<file path="config.mk">
export PLATFORM = ihp-sg13g2
export DESIGN_NAME = bp_meta_update_sched_flat
export DESIGN_NICKNAME = d
export VERILOG_FILES = /design/src/rtl/bp_meta_update_sched_if.sv /design/src/rtl/bp_meta_update_sched.sv /design/src/flat_wrapper.sv
export SDC_FILE = /design/constraint.sdc
export NUM_CORES = 1
export LEC_CHECK = 0
export ABC_AREA = 1
export BUFFER_PORTS_ARGS = -buffer_cell sg13g2_buf_1
export CORE_ASPECT_RATIO = 0.5
export CORE_MARGIN = 17
export CORE_UTILIZATION = 40
export DETAILED_ROUTE_END_ITERATION = 16
export SYNTH_ARGS = -nofsm -noshare
export SYNTH_HDL_FRONTEND = slang
export SYNTH_SLANG_ARGS = --single-unit
</file>
<file path="constraint.sdc">
create_clock -name clk -period 2.4 [get_ports clk]
set_clock_uncertainty 0.2 [all_clocks]
set_input_delay 0.12 -clock clk [delete_from_list [all_inputs] [get_ports clk]]
set_output_delay 0.12 -clock clk [all_outputs]
set_load 0.01 [all_outputs]
</file>
<file path="src/rtl/bp_meta_update_sched_if.sv">
// Writeback update channel and meta-table port of the meta update scheduler.
// The scheduler uses the slave view; the writeback stage and table side use master.
interface bp_meta_update_sched_if #(
   parameter int IDX_BITS = 8
);
   logic                upd_valid;
   logic [15:0]         upd_pc;
   logic                upd_lc_correct;
   logic                upd_gl_correct;
   logic                upd_ready;
   logic [IDX_BITS-1:0] tbl_idx;
   logic [1:0]          tbl_rdata;
   logic                tbl_we;
   logic [1:0]          tbl_wdata;

   modport master (
      output upd_valid, upd_pc, upd_lc_correct, upd_gl_correct,
      input  upd_ready,
      input  tbl_idx, tbl_we, tbl_wdata,
      output tbl_rdata
   );

   modport slave (
      input  upd_valid, upd_pc, upd_lc_correct, upd_gl_correct,
      output upd_ready,
      output tbl_idx, tbl_we, tbl_wdata,
      input  tbl_rdata
   );
endinterface

</file>
<file path="src/rtl/bp_meta_update_sched.sv">
// Meta (choice) table update scheduler: queues resolved branches, applies them as
// serialized read-modify-writes, and sweeps the table to INIT_STATE after reset/flush.
module bp_meta_update_sched #(
   parameter int         IDX_BITS   = 8,
   parameter int         QDEPTH     = 4,
   parameter logic [1:0] INIT_STATE = 2'b01
) (
   input  logic                    clk,
   input  logic                    reset_n,
   input  logic                    flush,
   bp_meta_update_sched_if.slave   bus,
   output logic                    pred_enable,
   output logic [15:0]             upd_count
);
   localparam int PTR_BITS = $clog2(QDEPTH);
   localparam int ENT_BITS = IDX_BITS + 2;
   localparam logic [PTR_BITS:0] FULL_CNT = QDEPTH[PTR_BITS:0];

   typedef enum logic [1:0] {
      ST_INIT = 2'd0,
      ST_IDLE = 2'd1,
      ST_RMW  = 2'd2
   } state_t;

   state_t                state_r;
   state_t                state_nxt_s;
   logic [IDX_BITS-1:0]   sweep_r;
   logic [IDX_BITS-1:0]   hold_idx_r;
   logic                  hold_inc_r;
   logic [ENT_BITS-1:0]   fifo_mem_r [QDEPTH];
   logic [PTR_BITS-1:0]   wr_ptr_r;
   logic [PTR_BITS-1:0]   rd_ptr_r;
   logic [PTR_BITS:0]     count_r;
   logic [PTR_BITS:0]     count_nxt_s;
   logic                  upd_ready_r;
   logic                  pred_enable_r;
   logic [15:0]           upd_count_r;

   logic                  push_s;
   logic                  pop_s;
   logic                  fifo_empty_s;
   logic                  rmw_write_s;
   logic [ENT_BITS-1:0]   entry_s;
   logic [ENT_BITS-1:0]   head_s;
   logic [IDX_BITS-1:0]   head_idx_s;
   logic                  head_lc_s;
   logic                  head_gl_s;
   logic                  unused_pc_bits_s;

   // Saturating 2-bit counter step toward local (inc) or global (dec).
   function automatic logic [1:0] meta_next(input logic [1:0] cur, input logic inc);
      logic [1:0] res;
      if (inc) begin
         if (cur == 2'b11) res = 2'b11;
         else              res = cur + 2'b01;
      end else begin
         if (cur == 2'b00) res = 2'b00;
         else              res = cur - 2'b01;
      end
      return res;
   endfunction

   assign entry_s          = {bus.upd_pc[IDX_BITS:1], bus.upd_lc_correct, bus.upd_gl_correct};
   assign unused_pc_bits_s = ^{bus.upd_pc[15:IDX_BITS+1], bus.upd_pc[0]};
   assign head_s           = fifo_mem_r[rd_ptr_r];
   assign head_idx_s       = head_s[ENT_BITS-1:2];
   assign head_lc_s        = head_s[1];
   assign head_gl_s        = head_s[0];
   assign fifo_empty_s     = (count_r == {(PTR_BITS+1){1'b0}});
   // upd_ready_r is already low in INIT and when full, so it fully qualifies the push.
   assign push_s           = bus.upd_valid && upd_ready_r && !flush;
   assign rmw_write_s      = (state_r == ST_RMW) && !flush;

   // Next-state logic and FIFO pop decision.
   always_comb begin
      state_nxt_s = state_r;
      pop_s       = 1'b0;
      if (flush) begin
         state_nxt_s = ST_INIT;
      end else begin
         case (state_r)
            ST_INIT: begin
               if (sweep_r == {IDX_BITS{1'b1}}) state_nxt_s = ST_IDLE;
               else                             state_nxt_s = ST_INIT;
            end
            ST_IDLE: begin
               if (!fifo_empty_s) begin
                  pop_s = 1'b1;
                  if (head_lc_s != head_gl_s) state_nxt_s = ST_RMW;
                  else                        state_nxt_s = ST_IDLE;
               end else begin
                  state_nxt_s = ST_IDLE;
               end
            end
            ST_RMW:  state_nxt_s = ST_IDLE;
            default: state_nxt_s = ST_INIT;
         endcase
      end
   end

   // FIFO occupancy after this cycle's push/pop or flush.
   always_comb begin
      if (flush) count_nxt_s = {(PTR_BITS+1){1'b0}};
      else       count_nxt_s = count_r + (PTR_BITS+1)'(push_s) - (PTR_BITS+1)'(pop_s);
   end

   // Table port drive; the write enable is forced low while reset is asserted.
   always_comb begin
      bus.tbl_we    = 1'b0;
      bus.tbl_idx   = sweep_r;
      bus.tbl_wdata = 2'b00;
      case (state_r)
         ST_INIT: begin
            bus.tbl_we    = reset_n;
            bus.tbl_idx   = sweep_r;
            bus.tbl_wdata = INIT_STATE;
         end
         ST_IDLE: begin
            bus.tbl_we    = 1'b0;
            bus.tbl_idx   = head_idx_s;
            bus.tbl_wdata = 2'b00;
         end
         ST_RMW: begin
            bus.tbl_we    = reset_n && rmw_write_s;
            bus.tbl_idx   = hold_idx_r;
            bus.tbl_wdata = meta_next(bus.tbl_rdata, hold_inc_r);
         end
         default: begin
            bus.tbl_we    = 1'b0;
            bus.tbl_idx   = sweep_r;
            bus.tbl_wdata = 2'b00;
         end
      endcase
   end

   // FSM state and init sweep counter.
   always_ff @(posedge clk or negedge reset_n) begin
      if (!reset_n) begin
         state_r <= ST_INIT;
         sweep_r <= {IDX_BITS{1'b0}};
      end else begin
         state_r <= state_nxt_s;
         if (flush)                    sweep_r <= {IDX_BITS{1'b0}};
         else if (state_r == ST_INIT)  sweep_r <= sweep_r + IDX_BITS'(1);
         else                          sweep_r <= sweep_r;
      end
   end

   // Index and direction of the update whose write happens in RMW.
   always_ff @(posedge clk or negedge reset_n) begin
      if (!reset_n) begin
         hold_idx_r <= {IDX_BITS{1'b0}};
         hold_inc_r <= 1'b0;
      end else if (pop_s && (head_lc_s != head_gl_s)) begin
         hold_idx_r <= head_idx_s;
         hold_inc_r <= head_lc_s;
      end
   end

   // Update FIFO storage and pointers.
   always_ff @(posedge clk or negedge reset_n) begin
      if (!reset_n) begin
         wr_ptr_r <= {PTR_BITS{1'b0}};
         rd_ptr_r <= {PTR_BITS{1'b0}};
         count_r  <= {(PTR_BITS+1){1'b0}};
         for (int i = 0; i < QDEPTH; i++) fifo_mem_r[i] <= {ENT_BITS{1'b0}};
      end else begin
         if (flush) begin
            wr_ptr_r <= {PTR_BITS{1'b0}};
            rd_ptr_r <= {PTR_BITS{1'b0}};
         end else begin
            if (push_s) wr_ptr_r <= wr_ptr_r + PTR_BITS'(1);
            if (pop_s)  rd_ptr_r <= rd_ptr_r + PTR_BITS'(1);
         end
         count_r <= count_nxt_s;
         if (push_s) fifo_mem_r[wr_ptr_r] <= entry_s;
      end
   end

   // Registered status outputs and saturating update-write counter.
   always_ff @(posedge clk or negedge reset_n) begin
      if (!reset_n) begin
         upd_ready_r   <= 1'b0;
         pred_enable_r <= 1'b0;
         upd_count_r   <= 16'h0000;
      end else begin
         upd_ready_r   <= (state_nxt_s != ST_INIT) && (count_nxt_s != FULL_CNT);
         pred_enable_r <= (state_nxt_s != ST_INIT);
         if (rmw_write_s && (upd_count_r != 16'hFFFF)) upd_count_r <= upd_count_r + 16'h0001;
      end
   end

   assign bus.upd_ready = upd_ready_r;
   assign pred_enable   = pred_enable_r;
   assign upd_count     = upd_count_r;

endmodule

</file>
<file path="src/flat_wrapper.sv">
// flat-port wrapper written by rule: the top's interface ports become plain ports
module bp_meta_update_sched_flat 
#(
   parameter int         IDX_BITS   = 8,
   parameter int         QDEPTH     = 4,
   parameter logic [1:0] INIT_STATE = 2'b01
)
  (clk, reset_n, flush, pred_enable, upd_count, bus_upd_valid, bus_upd_pc, bus_upd_lc_correct, bus_upd_gl_correct, bus_upd_ready, bus_tbl_idx, bus_tbl_we, bus_tbl_wdata, bus_tbl_rdata);
  bp_meta_update_sched_if #(.IDX_BITS(IDX_BITS)) bus_i ();
  input  logic clk;
  input  logic reset_n;
  input  logic flush;
  output logic pred_enable;
  output logic [15:0] upd_count;
  input wire logic [$bits(bus_i.upd_valid)-1:0] bus_upd_valid;
  input wire logic [$bits(bus_i.upd_pc)-1:0] bus_upd_pc;
  input wire logic [$bits(bus_i.upd_lc_correct)-1:0] bus_upd_lc_correct;
  input wire logic [$bits(bus_i.upd_gl_correct)-1:0] bus_upd_gl_correct;
  output wire logic [$bits(bus_i.upd_ready)-1:0] bus_upd_ready;
  output wire logic [$bits(bus_i.tbl_idx)-1:0] bus_tbl_idx;
  output wire logic [$bits(bus_i.tbl_we)-1:0] bus_tbl_we;
  output wire logic [$bits(bus_i.tbl_wdata)-1:0] bus_tbl_wdata;
  input wire logic [$bits(bus_i.tbl_rdata)-1:0] bus_tbl_rdata;
  assign bus_i.upd_valid = bus_upd_valid;
  assign bus_i.upd_pc = bus_upd_pc;
  assign bus_i.upd_lc_correct = bus_upd_lc_correct;
  assign bus_i.upd_gl_correct = bus_upd_gl_correct;
  assign bus_upd_ready = bus_i.upd_ready;
  assign bus_tbl_idx = bus_i.tbl_idx;
  assign bus_tbl_we = bus_i.tbl_we;
  assign bus_tbl_wdata = bus_i.tbl_wdata;
  assign bus_i.tbl_rdata = bus_tbl_rdata;
  bp_meta_update_sched #(.IDX_BITS(IDX_BITS), .QDEPTH(QDEPTH), .INIT_STATE(INIT_STATE)) u_core (.clk(clk), .reset_n(reset_n), .flush(flush), .bus(bus_i), .pred_enable(pred_enable), .upd_count(upd_count));
endmodule
</file>
==> impl_metrics.py, run 1 <==
metrics = {
    "die": {
        "dieArea_um2": 29700,
        "rows": 25,
        "fp.dieW_um": 227,
        "tap_cells": 0,
        "start_util": 0.410,
        "pin_count": 53,
        "coreArea_um2": 18200,
        "fp.dieH_um": 131,
    },
    "clock_tree": {
        "cts_tree": "built",
        "clock_latency_ps": 300,
        "cts_sinks": 84,
        "htreeDepth": 4,
        "path_clk_slew_ps": 30,
        "cts_made_buffers": 17,
        "cts_buffer_depth": 2,
        "clock-root-buffer": "buf_8",
        "post_cts_resized": 0,
    },
    "timing": {
        "clock.fmax_mhz": 476,
        "fin_hold_ws_ps": 88.7,
        "setup_viol": 0,
        "rsz0062_at_grt": "false",
        "layout_setup_ws_ps": 300,
        "post-route-min-period_ps": 2100,
        "drv_fanout": 1,
        "relSlewSlack": 0.839,
        "worstMarginPinSlew_ps": 404,
        "report.final.slew_viol_count": 0,
        "tns_ps": 0,
        "hold_viol": 0,
        "period_share": 0.875,
    },
    "power": {
        "peakVddDrop_mv": 4.65,
        "cellLeakagePower_nw": 632,
        "p_per_area_nw_per_um2": 385,
    },
    "global_route": {
        "antenna_found_initial": 0,
        "grt_max_degree": 17,
        "grt_first_pass_wirelength_um": 21600,
        "grt_pass1_vias": 3566,
        "grt_use_total": 0.0616,
        "grt-ovfl-total": 0,
    },
    "drt": {
        "wl_metal2_um": 6970,
        "detail-route-antenna-nets": 0,
        "routedWlPerCell_um": 22.5,
        "dr_wl_metal4_um": 273,
        "drt-initial-drc-count": 198,
        "vias": 3369,
        "viasPerCell": 5.79,
        "firstDrtPassIters": 4,
        "drc": 0,
        "route.metal3.wl_um": 5830,
        "drt-total-wl_um": 13100,
    },
    "placement": {
        "hpwlAfterDp_um": 9820,
        "preCtsSetupSlack_ps": 317,
        "dpl.cell_count": 540,
        "place.gp.congestion": 0.448,
        "port_buffers": 44,
    },
    "synthesis": {
        "synth_cells": 476,
        "syn_avg_cell_area_um2": 15.7,
        "seq_area_frac_synth": 0.551,
        "syn_area_um2": 7480,
        "synth_nets": 500,
        "synthTopCellsByArea": "dfrbpq_1, nand2_1, o21ai_1, nand3_1, a21oi_1",
        "ys_ff_latch": 84,
        "yosys_most_used_dff": "dfrbpq_1",
        "yosys.cell_types.count": 25,
        "yosys_warnings": 1,
        "yosysTopAreaCell": "dfrbpq_1",
        "yosys.area.top_type_share": 0.551,
    },
    "critical_path": {
        "cp_max_fo": 8,
        "cp.required_ps": 2380,
        "crit_type": "flop to flop",
        "crit_path_end_kind": "flop",
        "cp.arrival_ps": 2080,
        "crit_path_start_kind": "flop",
    },
    "outcome": {
        "status": "finished with violations",
        "violations": "fanout limit",
    },
    "hold_path": {
        "hold_class": "flop to flop",
    },
    "cells_and_area": {
        "layout_common_cells": "nand2_1, buf_1, dfrbpq_1",
        "final_common_cell": "nand2_1",
        "drive_above_1_share": 0.0412,
        "antenna_cells": 0,
        "syn_to_final_growth_pct": 19.6,
        "nets": 596,
        "nFillCells": 1045,
        "final-instance-count-excl-fill": 582,
    },
    "job": {
        "drv_cap": 0,
    },
}
## final cells by class
| type | instances | area [um^2] | share of cell area |
|---|---|---|---|
| clock inverters | 12 | 65.3 | 0.00730 |
| clock buffers | 17 | 749 | 0.0838 |
| flip-flops and latches | 84 | 4120 | 0.460 |
| inverters | 41 | 223 | 0.0250 |
| repair buffers | 98 | 836 | 0.0935 |
| multi-input cells | 330 | 2950 | 0.330 |
## flip-flops by register name, summed over array words and instances, names as in the netlist
name,cells
u_core.fifo_mem_r,40
u_core.upd_count,16
u_core.hold_idx_r,8
u_core.sweep_r,8
u_core.count_r,3
u_core.rd_ptr_r,2
u_core.state_r,2
u_core.wr_ptr_r,2
u_core.bus.upd_ready,1
u_core.hold_inc_r,1
u_core.pred_enable,1
## per-stage QoR
stage | total power, mW | util | area, um^2
finish | 3.44 | 0.490 | 8940
global route | 3.54 | 0.490 | 8940
CTS | 3.47 | 0.490 | 8940
detailed placement | 1.96 | 0.434 | 7920
global placement | 1.96 | 0.434 | 7920
floorplan | 1.93 | - | 7480
## critical path: stages, from the launching register on
cell and delay (ps):
dfrbpq_1 230, nand2_2 90, nor3_2 180, nand4_1 250, nor3_2 120, nand4_1 240
nor2_1 140, nand3_1 150, nand2_2 120, buf_4 150, nand3_1 80, nand2_1 40
## metal layers
| metal | track usage | vias up | part of all wire |
|---|---|---|---|
| Metal3 | 0.103 | 39 | 0.45 |
| Metal1 | - | 1850 | - |
| Metal4 | 0 | 0 | 0.021 |
| Metal5 | 0 | - | 0 |
| Metal2 | 0.148 | 1480 | 0.53 |
## report_power, final
group          switching [mW]  total [mW]  internal (mW)
clock                   0.471        1.48           1.01
combinational          0.0362      0.0603         0.0240
sequential            0.00176        1.90           1.89
total                   0.509        3.44           2.93
## cells in the mapped netlist, types with 2 or more instances
master and count:
nor3_2 3, buf_4 2, buf_1 18, nand2_1 111, xor2_1 5, a21o_1 2
inv_1 41, a21oi_1 27, a22oi_1 9, xnor2_1 8, nand2_2 2, o21ai_1 55
dfrbpq_1 84, nand3_1 49, nor2b_1 9, nor3_1 11, nand4_1 2, nor2_1 24
mux2_1 8
## final timing paths
check	startpoint	to	slack (ps)	depth (start not counted)
max in group asynchronous	reset_n	u_core.fifo_mem_r[11]	1130	4
max reg2reg	u_core.upd_count[0]	u_core.upd_count[5]	300	11
min reg2reg	u_core.fifo_mem_r[31]	u_core.fifo_mem_r[31]	90	2
min in group asynchronous	reset_n	u_core.upd_count[0]	330	2
min	u_core.fifo_mem_r[31]	u_core.fifo_mem_r[31]	90	2
max	u_core.upd_count[0]	u_core.upd_count[5]	300	11
## timing repair
action | in CTS | in global routing
setup buffers | 0 | 0
hold buffers | 13 | 0
setup endpoints to repair | 0 | 0
hold endpoints to repair | 48 | 0
## kinds of logic after synthesis
| logic type | after synthesis | share of synthesized area |
|---|---|---|
| and+or+nand+nor | 216 | 0.234 |
| AOI/OAI and AO/OA | 93 | 0.116 |
| DFF | 84 | 0.551 |
| buffers and inverters | 62 | 0.0544 |
| xor gates and xnor gates | 13 | 0.0252 |
| muxes | 8 | 0.0194 |
Power figures use the tool's default switching activity.
==> inputs of run 2 (changes only) <==
Settings changed: PLACE_DENSITY_LB_ADDON set to 0.25, SKIP_LAST_GASP set to 1, SLEW_MARGIN set to 20.
==> impl_metrics.py, run 2 (same netlist as run 1, synthesis figures left out) <==
metrics = {
    "hold_path": {
        "hold_class": "flop to flop",
    },
    "placement": {
        "hpwlAfterDp_um": 10000,
        "placed_area_um2": 7950,
        "preCtsSetupSlack_ps": 362,
        "port_buffers": 44,
        "dpl.cell_count": 546,
        "place.gp.congestion": 0.448,
    },
    "clock_tree": {
        "cts_sinks": 84,
        "cts_buffer_depth": 2,
        "post_cts_resized": 0,
        "htreeDepth": 4,
        "path_clk_slew_ps": 30,
        "cts_made_buffers": 17,
        "clock-root-buffer": "buf_8",
        "cts_tree": "built",
        "clock_latency_ps": 300,
    },
    "outcome": {
        "status": "finished with violations",
        "violations": "fanout limit",
    },
    "critical_path": {
        "cp_max_fo": 5,
        "crit_path_end_kind": "flop",
        "crit_path_start_kind": "flop",
        "cp.required_ps": 2380,
        "cp_cell_sequence": "nand2_2, nor3_2, nand4_1, nor3_2, nand4_1, buf_1, nor3_2, nand3_1, buf_1, nand3_1, nand2_1",
        "crit_type": "flop to flop",
        "cp.arrival_ps": 2040,
        "slowest_stage": "dfrbpq_1",
        "cp_common_cell": "nor3_2",
        "max_stage_delay_ps": 240,
    },
    "cells_and_area": {
        "layout_common_cells": "nand2_1, buf_1, dfrbpq_1",
        "antenna_cells": 0,
        "regMostFlops": "u_core.fifo_mem_r",
        "final-instance-count-excl-fill": 588,
        "syn_to_final_growth_pct": 20.1,
        "drive_above_1_share": 0.0408,
        "nets": 602,
        "stdcell_area_um2": 8980,
        "final_common_cell": "nand2_1",
        "largest_reg_flops": 40,
    },
    "timing": {
        "report.final.slew_viol_count": 0,
        "tns_ps": 0,
        "clock.fmax_mhz": 486,
        "rsz0062_at_grt": "false",
        "post-route-min-period_ps": 2060,
        "drv_fanout": 1,
        "hold_viol": 0,
        "worstMarginPinSlew_ps": 363,
        "layout_setup_ws_ps": 344,
        "setup_viol": 0,
        "fin_hold_ws_ps": 87.0,
        "period_share": 0.857,
        "relSlewSlack": 0.855,
    },
    "die": {
        "fp.dieH_um": 131,
        "tap_cells": 0,
        "dieArea_um2": 29700,
        "pin_count": 53,
        "rows": 25,
        "start_util": 0.410,
        "coreArea_um2": 18200,
        "fp.dieW_um": 227,
    },
    "global_route": {
        "grt_use_total": 0.0638,
        "grt_max_degree": 17,
        "grt-ovfl-total": 0,
        "grt_pass1_vias": 3620,
        "grt_first_pass_wirelength_um": 22100,
        "antenna_found_initial": 0,
    },
    "drt": {
        "drt-initial-drc-count": 175,
        "drc": 0,
        "vias": 3465,
        "firstDrtPassIters": 4,
        "routedWlPerCell_um": 23.1,
        "detail-route-antenna-nets": 0,
        "drt-total-wl_um": 13600,
        "viasPerCell": 5.89,
    },
    "power": {
        "p_per_area_nw_per_um2": 383,
        "cellLeakagePower_nw": 623,
        "peakVddDrop_mv": 7.35,
    },
    "job": {
        "drv_cap": 0,
    },
}
[run 2: cell count changes in the layout (fill, tap and decap cells not counted), sizes merged]
cell / delta
buf: +6
[run 2: through the flow]
step / util / total power [mW]
CTS: 0.493 / 3.47
global route: 0.493 / 3.54
detailed placement: 0.436 / 1.96
floorplan: - / 1.93
global placement: 0.436 / 1.96
finish: 0.493 / 3.44
[run 2: worst paths after layout]
path / start / end / cells after the start / slack, ps
setup / recovery: u_core.upd_count[0] / u_core.upd_count[5] / 11 / 340
hold / removal: u_core.fifo_mem_r[30] / u_core.fifo_mem_r[30] / 2 / 90
setup reg to reg: u_core.upd_count[0] / u_core.upd_count[5] / 11 / 340
hold reg to reg: u_core.fifo_mem_r[30] / u_core.fifo_mem_r[30] / 2 / 90
max in group asynchronous: reset_n / u_core.fifo_mem_r[26] / 5 / 1010
min in group asynchronous: reset_n / u_core.sweep_r[6] / 2 / 290
[run 2: cell type report]
| class | count | area [um^2] |
|---|---|---|
| clock buffer | 17 | 749 |
| clock inverter | 12 | 65.3 |
| multi-input combinational | 330 | 2950 |
| fill | 1078 | 9250 |
| inverter | 41 | 223 |
| timing repair buffer | 104 | 875 |
| sequential | 84 | 4120 |
[run 2: what timing repair did]
item                      CTS  global route
setup buffers               0             0
hold endpoints to repair   46             0
hold buffers               13             0
[run 2: layer usage]
| layer | share of wire | up-vias | GRT usage | wire (um) |
|---|---|---|---|---|
| Metal3 | 0.45 | 58 | 0.103 | 6040 |
| Metal5 | 0 | - | 0 | 0 |
| Metal1 | - | 1863 | - | - |
| Metal2 | 0.53 | 1544 | 0.157 | 7120 |
| Metal4 | 0.029 | 0 | 0.000442 | 391 |
[run 2: power breakdown]
group / internal (mW) / switching, mW
combinational: 0.0245 / 0.0371
clock: 1.01 / 0.472
sequential: 1.89 / 0.00181
total: 2.93 / 0.511
[run 2: worst max-delay path, delay by kind of cell, from the launching register on]
kind                   cells  cell delay (ps)
buffers and inverters      2              270
AND/OR/NAND/NOR            9             1230
flip-flops                 1              240
==> inputs of run 3 (changes only) <==
Settings changed: SLEW_MARGIN 20 to 40.
Clock period 2.4 ns to 2 ns, I/O delays scaled along.
==> impl_metrics.py, run 3 (same netlist as run 1, synthesis figures left out) <==
metrics = {
    "power": {
        "p_per_area_nw_per_um2": 457,
        "finalPower_mw": 4.12,
        "swShare": 0.146,
        "switchingPower_mw": 0.600,
        "power.share.clock": 0.429,
        "p_comb_frac": 0.018,
        "cellLeakagePower_nw": 623,
        "seq_power_share": 0.553,
        "peakVddDrop_mv": 9.21,
        "intPower_mw": 3.52,
    },
    "cells_and_area": {
        "nFillCells": 1073,
        "largest_reg_flops": 40,
        "layout_common_cells": "nand2_1, buf_1, dfrbpq_1",
        "nets": 604,
        "syn_to_final_growth_pct": 20.7,
        "antenna_cells": 0,
        "regMostFlops": "u_core.fifo_mem_r",
        "final-instance-count-excl-fill": 590,
        "final_common_cell": "nand2_1",
        "drive_above_1_share": 0.0441,
    },
    "clock_tree": {
        "htreeDepth": 4,
        "cts_made_buffers": 17,
        "path_clk_slew_ps": 30,
        "clock-root-buffer": "buf_8",
        "cts_buffer_depth": 2,
        "cts_sinks": 84,
        "post_cts_resized": 0,
        "clock_latency_ps": 290,
        "cts_tree": "built",
    },
    "die": {
        "fp.dieW_um": 227,
        "dieArea_um2": 29700,
        "coreArea_um2": 18200,
        "pin_count": 53,
        "rows": 25,
        "start_util": 0.410,
        "fp.dieH_um": 131,
        "tap_cells": 0,
    },
    "drt": {
        "wl_metal2_um": 6860,
        "detail-route-antenna-nets": 0,
        "route.metal3.wl_um": 5960,
        "viasPerCell": 5.83,
        "routedWlPerCell_um": 22.3,
        "dr_wl_metal4_um": 325,
        "firstDrtPassIters": 5,
        "drt-total-wl_um": 13100,
        "drc": 0,
        "vias": 3438,
        "drt-initial-drc-count": 156,
    },
    "placement": {
        "hpwlAfterDp_um": 9780,
        "dpl.cell_count": 545,
        "port_buffers": 44,
        "place.gp.congestion": 0.447,
    },
    "critical_path": {
        "cp.arrival_ps": 1820,
        "crit_path_end_kind": "flop",
        "r2r_cells": 11,
        "cp_max_fo": 8,
        "max_stage_delay_ps": 230,
        "slowest_stage": "dfrbpq_1",
        "r2r_start": "u_core.upd_count[0]",
        "cp.required_ps": 1970,
        "crit_path_start_kind": "flop",
        "reg2reg_slack_ps": 150,
        "cp_common_cell": "nor3_2",
        "rr_endpoint": "u_core.upd_count[9]",
        "cp_cell_sequence": "nand2_2, nor3_2, nand4_1, nor3_2, nand4_1, buf_1, nor3_2, nand3_1, buf_1, nand3_1, nand2_1",
        "critPathCapture": "u_core.upd_count[9]",
        "crit_start": "u_core.upd_count[0]",
        "crit_type": "flop to flop",
    },
    "timing": {
        "worstMarginPinSlew_ps": 354,
        "clock.fmax_mhz": 542,
        "relSlewSlack": 0.859,
        "setup_viol": 0,
        "report.final.slew_viol_count": 0,
        "drv_fanout": 1,
        "hold_viol": 0,
        "period_share": 0.923,
        "post-route-min-period_ps": 1850,
    },
    "outcome": {
        "violations": "fanout limit",
        "status": "finished with violations",
    },
    "global_route": {
        "grt_use_total": 0.0615,
        "grt-ovfl-total": 0,
        "grt_pass1_vias": 3554,
        "grt_first_pass_wirelength_um": 21700,
        "antenna_found_initial": 0,
        "grt_max_degree": 17,
    },
    "hold_path": {
        "hold_class": "flop to flop",
    },
    "job": {
        "drv_cap": 0,
    },
}
run 3: cell count changes in the layout (fill, tap and decap cells not counted), sizes merged:
| cell | delta |
|---|---|
| buf | +2 |
run 3: worst min-delay path by stage:
stage / start / to / cells past startpoint
after floorplan: reset_n / u_core.bus.upd_ready / 0
after global placement: u_core.fifo_mem_r[31] / u_core.fifo_mem_r[31] / 2
after detailed placement: u_core.fifo_mem_r[31] / u_core.fifo_mem_r[31] / 2
after CTS: u_core.fifo_mem_r[31] / u_core.fifo_mem_r[31] / 2
after global routing: u_core.fifo_mem_r[13] / u_core.fifo_mem_r[13] / 2
final: u_core.fifo_mem_r[13] / u_core.fifo_mem_r[13] / 2
run 3: layout make-up:
class / count / area, um^2 / area share
Sequential cell: 84 / 4120 / 0.456
Clock inverter: 12 / 65.3 / 0.00724
Multi-Input combinational cell: 330 / 2950 / 0.327
Inverter: 41 / 223 / 0.0247
Clock buffer: 17 / 749 / 0.0831
Timing Repair Buffer: 106 / 913 / 0.101
run 3: stage by stage:
step	util	hold WS, ps	setup WS, ps	setup TNS [ps]	cell area (um^2)
after global routing	0.495	102	-6.68	-11.8	9020
after global placement	0.437	77.8	177	0	7970
after detailed placement	0.437	80.3	134	0	7970
after CTS	0.493	90.0	125	0	9000
after floorplan	-	-2.99	131	0	7480
final	0.495	87.2	154	0	9020
run 3: critical path: cells and delay by family, from the launching register on:
kind,cells,cell delay [ps]
simple gates,9,1010
buf+inv,2,300
flops,1,230
run 3: per-layer routing:
| metal | up-vias | GRT usage | part of all wire |
|---|---|---|---|
| Metal1 | 1864 | - | - |
| Metal3 | 43 | 0.102 | 0.45 |
| Metal5 | - | 0 | 0 |
| Metal4 | 0 | 0 | 0.025 |
| Metal2 | 1531 | 0.149 | 0.52 |
run 3: power groups by stage:
| stage | logic [mW] | clock network, mW | registers [mW] |
|---|---|---|---|
| after global placement | 0.0591 | 0 | 2.30 |
| after detailed placement | 0.0597 | 0 | 2.30 |
| after global routing | 0.0820 | 1.87 | 2.28 |
| final | 0.0734 | 1.77 | 2.28 |
| after CTS | 0.0751 | 1.80 | 2.28 |
| after floorplan | 0.0168 | 0 | 2.30 |
run 3: repair_timing:
item                                    in CTS  in global routing
endpoints found under the hold margin       47                  0
setup buffers                                0                  3
hold buffers                                13                  0
endpoints found under the setup margin       0                 12
